==> src/rtl/uart_tx.sv <==
// UART transmitter: input FIFO plus start/8 data (LSB first)/stop framing, one line bit per uart_clk.
// Define UART_TX_PARITY_EN to insert an even-parity bit after the data bits.
module uart_tx #(
    parameter int FIFO_DEPTH = 4,
    parameter int STOP_BITS  = 2
) (
    input  logic                          uart_clk,
    input  logic                          reset,
    input  logic [7:0]                    tx_data_i,
    input  logic                          tx_valid_i,
    output logic                          tx_ready_o,
    output logic                          txd_o,
    output logic                          tx_busy_o,
    output logic                          tx_done_o,
    output logic [$clog2(FIFO_DEPTH):0]   fifo_level_o
);
    localparam int AW = $clog2(FIFO_DEPTH);

    typedef logic [AW-1:0] ptr_t;
    typedef logic [AW:0]   lvl_t;

    typedef enum logic [2:0] {
        S_IDLE,
        S_START,
        S_DATA,
`ifdef UART_TX_PARITY_EN
        S_PARITY,
`endif
        S_STOP
    } state_t;

    logic [7:0] mem [FIFO_DEPTH];
    ptr_t       wr_ptr, rd_ptr;
    lvl_t       count;
    logic       push, pop;

    state_t     state, state_next;
    logic [2:0] cnt, cnt_next;
    logic [7:0] shift, shift_next;
    logic       txd_next;
    logic       last_stop;

    // Ready looks only at the registered count, so a same-cycle pop cannot admit a push.
    assign tx_ready_o   = (count != lvl_t'(FIFO_DEPTH));
    assign push         = tx_valid_i && tx_ready_o;
    assign fifo_level_o = count;

    assign last_stop = (state == S_STOP) && (cnt == 3'(STOP_BITS - 1));
    assign pop       = ((state == S_IDLE) || last_stop) && (count != '0);

    always_ff @(posedge uart_clk or posedge reset) begin
        if (reset) begin
            wr_ptr <= '0;
            rd_ptr <= '0;
            count  <= '0;
        end else begin
            if (push) wr_ptr <= wr_ptr + ptr_t'(1);
            if (pop)  rd_ptr <= rd_ptr + ptr_t'(1);
            count <= count + lvl_t'(push) - lvl_t'(pop);
        end
    end

    always_ff @(posedge uart_clk) begin
        if (push) mem[wr_ptr] <= tx_data_i;
    end

    // State register; txd is registered from the next-state decode so the line never glitches.
    always_ff @(posedge uart_clk or posedge reset) begin
        if (reset) begin
            state <= S_IDLE;
            cnt   <= '0;
            shift <= '0;
            txd_o <= 1'b1;
        end else begin
            state <= state_next;
            cnt   <= cnt_next;
            shift <= shift_next;
            txd_o <= txd_next;
        end
    end

`ifdef UART_TX_PARITY_EN
    logic par;

    always_ff @(posedge uart_clk or posedge reset) begin
        if (reset)    par <= 1'b0;
        else if (pop) par <= ^mem[rd_ptr];
    end
`endif

    always_comb begin
        state_next = state;
        unique case (state)
            S_IDLE:   if (pop) state_next = S_START;
            S_START:  state_next = S_DATA;
`ifdef UART_TX_PARITY_EN
            S_DATA:   if (cnt == 3'd7) state_next = S_PARITY;
            S_PARITY: state_next = S_STOP;
`else
            S_DATA:   if (cnt == 3'd7) state_next = S_STOP;
`endif
            S_STOP:   if (last_stop) state_next = pop ? S_START : S_IDLE;
            default:  state_next = S_IDLE;
        endcase

        // One counter serves both data-bit and stop-bit positions; it restarts on every state change.
        cnt_next = ((state_next != state) || (state == S_IDLE)) ? 3'd0 : cnt + 3'd1;

        shift_next = shift;
        if (pop)                  shift_next = mem[rd_ptr];
        else if (state == S_DATA) shift_next = {1'b0, shift[7:1]};
    end

    always_comb begin
        txd_next = 1'b1;
        case (state_next)
            S_START:  txd_next = 1'b0;
            S_DATA:   txd_next = shift_next[0];
`ifdef UART_TX_PARITY_EN
            S_PARITY: txd_next = par;
`endif
            default:  txd_next = 1'b1;
        endcase
        tx_busy_o = (state != S_IDLE);
        tx_done_o = last_stop;
    end

endmodule

==> config.mk <==
export PLATFORM = asap7
export DESIGN_NAME = uart_tx
export DESIGN_NICKNAME = d
export VERILOG_FILES = /design/src/rtl/uart_tx.sv
export SDC_FILE = /design/constraint.sdc
export NUM_CORES = 1
export LEC_CHECK = 0
export ABC_CLOCK_PERIOD_IN_PS = 286
export BUFFER_PORTS_ARGS = -buffer_cell BUFx3_ASAP7_75t_R
export CORE_MARGIN = 0.75
export CORE_UTILIZATION = 50
export CORNER = TC
export DETAILED_ROUTE_END_ITERATION = 8
export PLACE_DENSITY = 0.72
export SLEW_MARGIN = 30
export SYNTH_ARGS = -nofsm -noshare
export SYNTH_HDL_FRONTEND = slang
export SYNTH_SLANG_ARGS = --single-unit
==> constraint.sdc <==
# times in ps, capacitances in fF
create_clock -name uart_clk -period 286 [get_ports uart_clk]
set_input_delay 14.3 -clock uart_clk [delete_from_list [all_inputs] [get_ports uart_clk]]
set_output_delay 14.3 -clock uart_clk [all_outputs]
set_load 10 [all_outputs]
==> results of run 1 <==
## repair_timing
item	4_1_cts	5_1_grt
pin swaps	6	0
setup endpoints to repair	2	3
hold endpoints to repair	44	2
resized for setup	2	1
cloned	0	0
hold buffers	20	2
setup buffers	2	0
## area by class of cell
type | instances | area (µm²)
clock buffers | 7 | 0.6707
tie cells | 21 | 0.9185
inverters | 59 | 2.741
clock inverters | 1 | 0.1166
repair buffers | 72 | 6.094
flip-flops and latches | 53 | 17.29
multi-input cells | 170 | 17.96
fillers | 398 | 28.85
well taps | 64 | 1.866
## stage by stage
stage,hold WS (ps),TNS [ps]
after CTS,0.1643,-15.92
after detailed placement,42.30,-15.73
after floorplan,22.50,-58.35
final,11.29,-18.99
after global placement,41.71,-10.84
after global routing,10.36,-41.21
## worst max path at each step
| stage | slack (ps) | depth (start not counted) | from | endpoint |
|---|---|---|---|---|
| CTS | -16 | 7 | fifo_level_o[0] | fifo_level_o[2] |
| global placement | -11 | 7 | fifo_level_o[0] | fifo_level_o[2] |
| floorplan | -43 | 7 | fifo_level_o[1] | fifo_level_o[2] |
| detailed placement | -16 | 7 | fifo_level_o[0] | fifo_level_o[2] |
| finish | -18 | 7 | fifo_level_o[0] | fifo_level_o[2] |
| global route | -25 | 7 | fifo_level_o[0] | fifo_level_o[2] |
## state kept, by name, summed over array words and instances (netlist names)
signal        cells
cnt               3
wr_ptr            2
rd_ptr            2
fifo_level_o      3
shift             8
txd_o             1
mem              32
state             2
## cells by family (layout without fill, tap and decap cells)
group,Yosys count,in the layout,share of synthesized area [%]
AO/OA/AOI/OAI,90,90,25.57
buffers and inverters,75,139,10.27
XOR/XNOR,6,6,2.446
flip-flops,53,53,43.96
other,1,21,0.1112
AND/OR/NAND/NOR,73,73,17.12
adder cells (fa/ha/maj),1,1,0.5189
## layer usage
metal / track usage, % / wire length (µm) / vias to the layer above
M1: - / - / 1152
M2: 20.34 / 307 / 1621
M3: 17.94 / 367 / 145
M4: 1.824 / 50 / 19
M5: 1.940 / 16 / 0
M6: 0 / 0 / 0
M7: 0 / 0 / -
## worst max-delay path, delay by kind of cell, from the launching register on
family	cells	cell delay (ps)
AOI/OAI and AO/OA	2	50
xor gates and xnor gates	2	69
adders and majority gates	1	25
buffers and inverters	1	19
DFF	1	88
and+or+nand+nor	1	38
## power by group through the flow
stage / combinational [µW] / sequential, µW / clock, µW
floorplan: 592 / 465 / 0
global route: 764 / 462 / 120
global placement: 711 / 464 / 0
finish: 732 / 454 / 113
CTS: 728 / 455 / 114
detailed placement: 715 / 466 / 0
## cell usage in the layout, fill, tap and decap left out, types with 2 or more instances in the layout
master / instances
OR4x1: 7
OA211x2: 17
OA21x2: 12
BUFx3: 48
AO21x1: 42
AO221x2: 6
AOI211x1: 2
AOI21x1: 2
NAND2x1: 15
DFFASRHQNx1: 21
OA31x2: 4
BUFx6f: 2
INVx2: 2
BUFx2: 27
DFFHQNx1: 32
OA222x2: 3
INVx1: 54
NOR2x1: 7
AND2x2: 6
AND3x1: 32
TIEHIx1: 21
XNOR2x2: 6
==> run metrics, run 1 <==
arrival time at the worst endpoint 348 ps; vias 2937; Critical Path Source Type flop; post-synthesis area per instance 0.1316 µm²; Via-to-Cell Ratio 6.570; FF-to-FF End fifo_level_o[2]; top cells by area, synth DFFHQNx1 24%, DFFASRHQNx1 20%, AO21x1 9.3%; max-slew violation count 0; CP Max Fanout 4; crit-path cells AND3x4 -> BUFx3 -> OA31x2 -> OA21x2 -> FAx1 -> XNOR2x2 -> XNOR2x2; final core utilization 62.29%; Starting Density 51.41%; Nets 394; Die X 10.37 µm; Overall Power 1299 µW; Max Root-Sink Buffers 2; clock-pin slew on the worst setup and hold paths 47 ps; Int Power 800.3 µW; placed cells 415; switch share 38.39%; hold-critical path depth 5; Synth area leader DFFHQNx1; count of yosys warnings during synthesis 1; Netlist cell types 33; DP Area 45.02 µm²; WP data required 330 ps; latest clock arrival within the worst-skew pair 60 ps; CTS tree done; pin count of the biggest net entering global routing 35; Pleak 0.03696 µW; RSZ-0062 raised after global routing true; Primary FF master, synth DFFHQNx1; hold-critical path endpoint fifo_level_o[0]; post-route cell area 47.66 µm²; most frequent CP cell XNOR2x2; Async S/R FF share, synth 39.62%; Max-cap violations 0; detailed placement HPWL 521.7 µm; Yosys reg bits 53; final WL 742 µm; status complete, but fails checks; hold wc startpoint tx_valid_i; Final Hold Viols 0; Inserted Clock Buffers 5; Tmin final 303.6 ps; Antenna diodes 0; DRC violations left 0; worst-margin pin slew 148.1 ps; CTS Root Cell BUFx2; max_slew headroom 53.73%; top post-synthesis cells by count 56 x INVx1, 42 x AO21x1, 32 x AND3x1, 32 x DFFHQNx1, 21 x DFFASRHQNx1; sequential power share 35.0%; CTS Sinks 53; peak supply drop 5.400 mV; DRT antenna net count 0; final weighted congestion in routability-driven placement 0.5655; Finish-stage setup viols 2; Reg2Reg Depth 7; worst setup margin -17.63 ps; R2R Setup Slk -18 ps; Critical-path top delay cell DFFASRHQNx1; die area 107.5 µm²; P_sw 498.8 µW; cells after synthesis 299; Post-Syn Area 39.34 µm²; IO buf count 17; Area Overhead vs Synth 21.16%; number of DRC markers in iteration 0 38; fraction of layout cells with a size suffix above 1 37.60%; final cycle utilization of the critical path 106.2%; Seq/Total Area, Yosys 43.96%; H-Tree Depth 2; clock share of power 8.7%; Die Ht 10.37 µm; first-pass GRT wire length 1240 µm; Critical R2R Launch fifo_level_o[0]; failing checks negative setup slack; power per cell area 27260 nW/µm²; top-area cell type share of the netlist area 23.72%; Crit. End Element flop; maximum clock rate 3293 MHz; vias in the first global route 2723; Rows 32; count leader, synth INVx1; worst-case clock skew 6.715 ps; gr ovfl total 0; overall routing resource usage 8.675%; Pre-antenna DRT Iters 2; WS Path Type flop to flop; Hold Crit Class input pin to flop; fin cells 447; Place WS -15.73 ps; area of the core 76.52 µm²; Comb power frac 56.3%; routed len/inst 1.660 µm; io pins 18; Max stage delay on crit path 88 ps
No activity file was read; power rests on OpenSTA's default activity.
==> run 2: changes to the inputs <==
--- a/config.mk
+++ b/config.mk
@@ -7,6 +7,7 @@
 export LEC_CHECK = 0
 export ABC_CLOCK_PERIOD_IN_PS = 286
 export BUFFER_PORTS_ARGS = -buffer_cell BUFx3_ASAP7_75t_R
+export CORE_ASPECT_RATIO = 1.4
 export CORE_MARGIN = 0.75
 export CORE_UTILIZATION = 50
 export CORNER = TC
==> constraint.sdc (replaced) <==
# times in ps, capacitances in fF
create_clock -name uart_clk -period 286 [get_ports uart_clk]
set_input_delay 14.3 -clock uart_clk [delete_from_list [all_inputs] [get_ports uart_clk]]
set_output_delay 14.3 -clock uart_clk [all_outputs]
set_load 0.5 [all_outputs]
==> run 2 against run 1 <==
The run still ends with negative setup slack unresolved. Sequential power is essentially flat. Critical path depth increased by 1. Register-to-register slack better by 2 ps. Fmax up 0.60%. Non-clock buffer count fell by 4. First-iteration DRC count grew 87%.
==> run metrics, run 2 (synthesized netlist as in run 1, its figures left out) <==
status complete, but fails checks; failing checks negative setup slack; final weighted congestion in routability-driven placement 0.5696; maximum clock rate 3313 MHz; Largest register FFs 32; die area 107.9 µm²; Die Ht 11.99 µm; detailed placement HPWL 522.7 µm; placed cells 425; IO buf count 17; CTS Root Cell BUFx2; fraction of layout cells with a size suffix above 1 36.94%; Inserted Clock Buffers 5; Routed M3 length 407 µm; Pre-antenna DRT Iters 4; DP Area 45.15 µm²; Largest regs mem: 32 flops, shift: 8 flops; Pleak 0.03631 µW; max_slew headroom 57.66%; first-pass GRT wire length 1204 µm; H-Tree Depth 2; Biggest register mem; Rows 38; hold-critical path depth 4; Starting Density 51.45%; number of DRC markers in iteration 0 71; Final Hold Viols 0; Buf+Inv Stages, Crit Path 3; Area Overhead vs Synth 21.50%; Finish-stage setup viols 1; M2 wire length 263 µm; Crit. End Element flop; WP data required 336 ps; Reg2Reg Depth 8; Antenna diodes 0; max-slew violation count 0; fin cells 455; io pins 18; power per cell area 26010 nW/µm²; Fillers 442; delay-heaviest family, CP flip-flops; Critical-path top delay cell DFFASRHQNx1; CTS Sinks 53; most frequent CP cell XNOR2x2; vias 2818; latest clock arrival within the worst-skew pair 61 ps; post-route cell area 47.79 µm²; Overall Power 1243 µW; Max stage delay on crit path 72 ps; commonest cells after routing, fill and taps aside 54 x INVx1, 48 x BUFx3, 42 x AO21x1; overall routing resource usage 8.790%; CTS tree done; Place WS -14.92 ps; RSZ-0062 raised after global routing true; Max-cap violations 0; clock-pin slew on the worst setup and hold paths 50 ps; Via-to-Cell Ratio 6.193; crit-path cells INVx2 -> OR5x2 -> INVx5 -> OA211x2 -> INVx1 -> FAx1 -> XNOR2x2 -> XNOR2x2; area of the core 76.46 µm²; worst-margin pin slew 135.5 ps; DRC violations left 0; final cycle utilization of the critical path 105.5%; DRT antenna net count 0; pin count of the biggest net entering global routing 35; WS Path Type flop to flop; CP Max Fanout 2; Crit. path cell count 8; Hold Crit Class input pin to flop; commonest non-fill, non-tap cell in the layout INVx1; Die X 8.996 µm; worst setup margin -15.83 ps; final WL 727 µm; Critical Path Source Type flop; Max Root-Sink Buffers 2; peak supply drop 5.714 mV; M4 WL 36 µm; gr ovfl total 0; vias in the first global route 2690; Tmin final 301.8 ps; Nets 390; worst-case clock skew 6.704 ps; final core utilization 62.51%; arrival time at the worst endpoint 352 ps; routed len/inst 1.598 µm
run 2: through the flow:
| step | setup TNS, ps | hold slack [ps] |
|---|---|---|
| 6_report | -15.83 | 5.062 |
| 5_1_grt | -27.04 | 0.5940 |
| 4_1_cts | -16.21 | 1.228 |
| 3_5_place_dp | -14.92 | 41.65 |
| 3_3_place_gp | -13.72 | 41.73 |
| 2_1_floorplan | -43.32 | 22.50 |
run 2: worst paths after layout:
path,start,end,slack (ps)
max,cnt[2],fifo_level_o[2],-16
min,tx_data_i[0],mem[3][0],5
max reg2reg,cnt[2],fifo_level_o[2],-16
min reg2reg,mem[0][2],mem[0][2],64
max in group asynchronous,reset,wr_ptr[1],199
min in group asynchronous,reset,shift[1],7
run 2: layout make-up:
class	instances	area, µm²	area share (%)
repair buffers	68	5.730	11.99
inverters	59	2.712	5.674
well taps	76	2.216	4.637
clock inverters	2	0.3937	0.8237
clock buffers	6	0.5686	1.190
tie cells	21	0.9185	1.922
flip-flops and latches	53	17.29	36.18
multi-input cells	170	17.96	37.58
run 2: power breakdown:
group          switching, µW  internal (µW)  total [µW]
clock                   74.4           36.9         111
combinational            317            360         677
sequential              59.0            395         455
run 2: routing by layer:
| metal | GRT usage (%) | vias to the layer above | share of wire (%) |
|---|---|---|---|
| M7 | 0 | - | 0 |
| M6 | 0 | 0 | 0 |
| M5 | 2.776 | 0 | 2.8 |
| M4 | 1.916 | 21 | 5.0 |
| M3 | 19.72 | 119 | 56 |
| M2 | 17.96 | 1534 | 36 |
| M1 | - | 1144 | - |
run 2: worst register-to-register path, stage delays in order, from the launching register on:
cell and delay [ps]:
DFFASRHQNx1 72, INVx2 11, OR5x2 65, INVx5 11, OA211x2 27, INVx1 13
FAx1 25, XNOR2x2 40, XNOR2x2 28
run 2: what timing repair did:
item                                   4_1_cts  5_1_grt
hold buffers                                19        0
resized for setup                            1        1
setup buffers                                3        0
endpoints found under the hold margin       48        0
pin swaps                                    3        1
setup endpoints to repair                    1        2
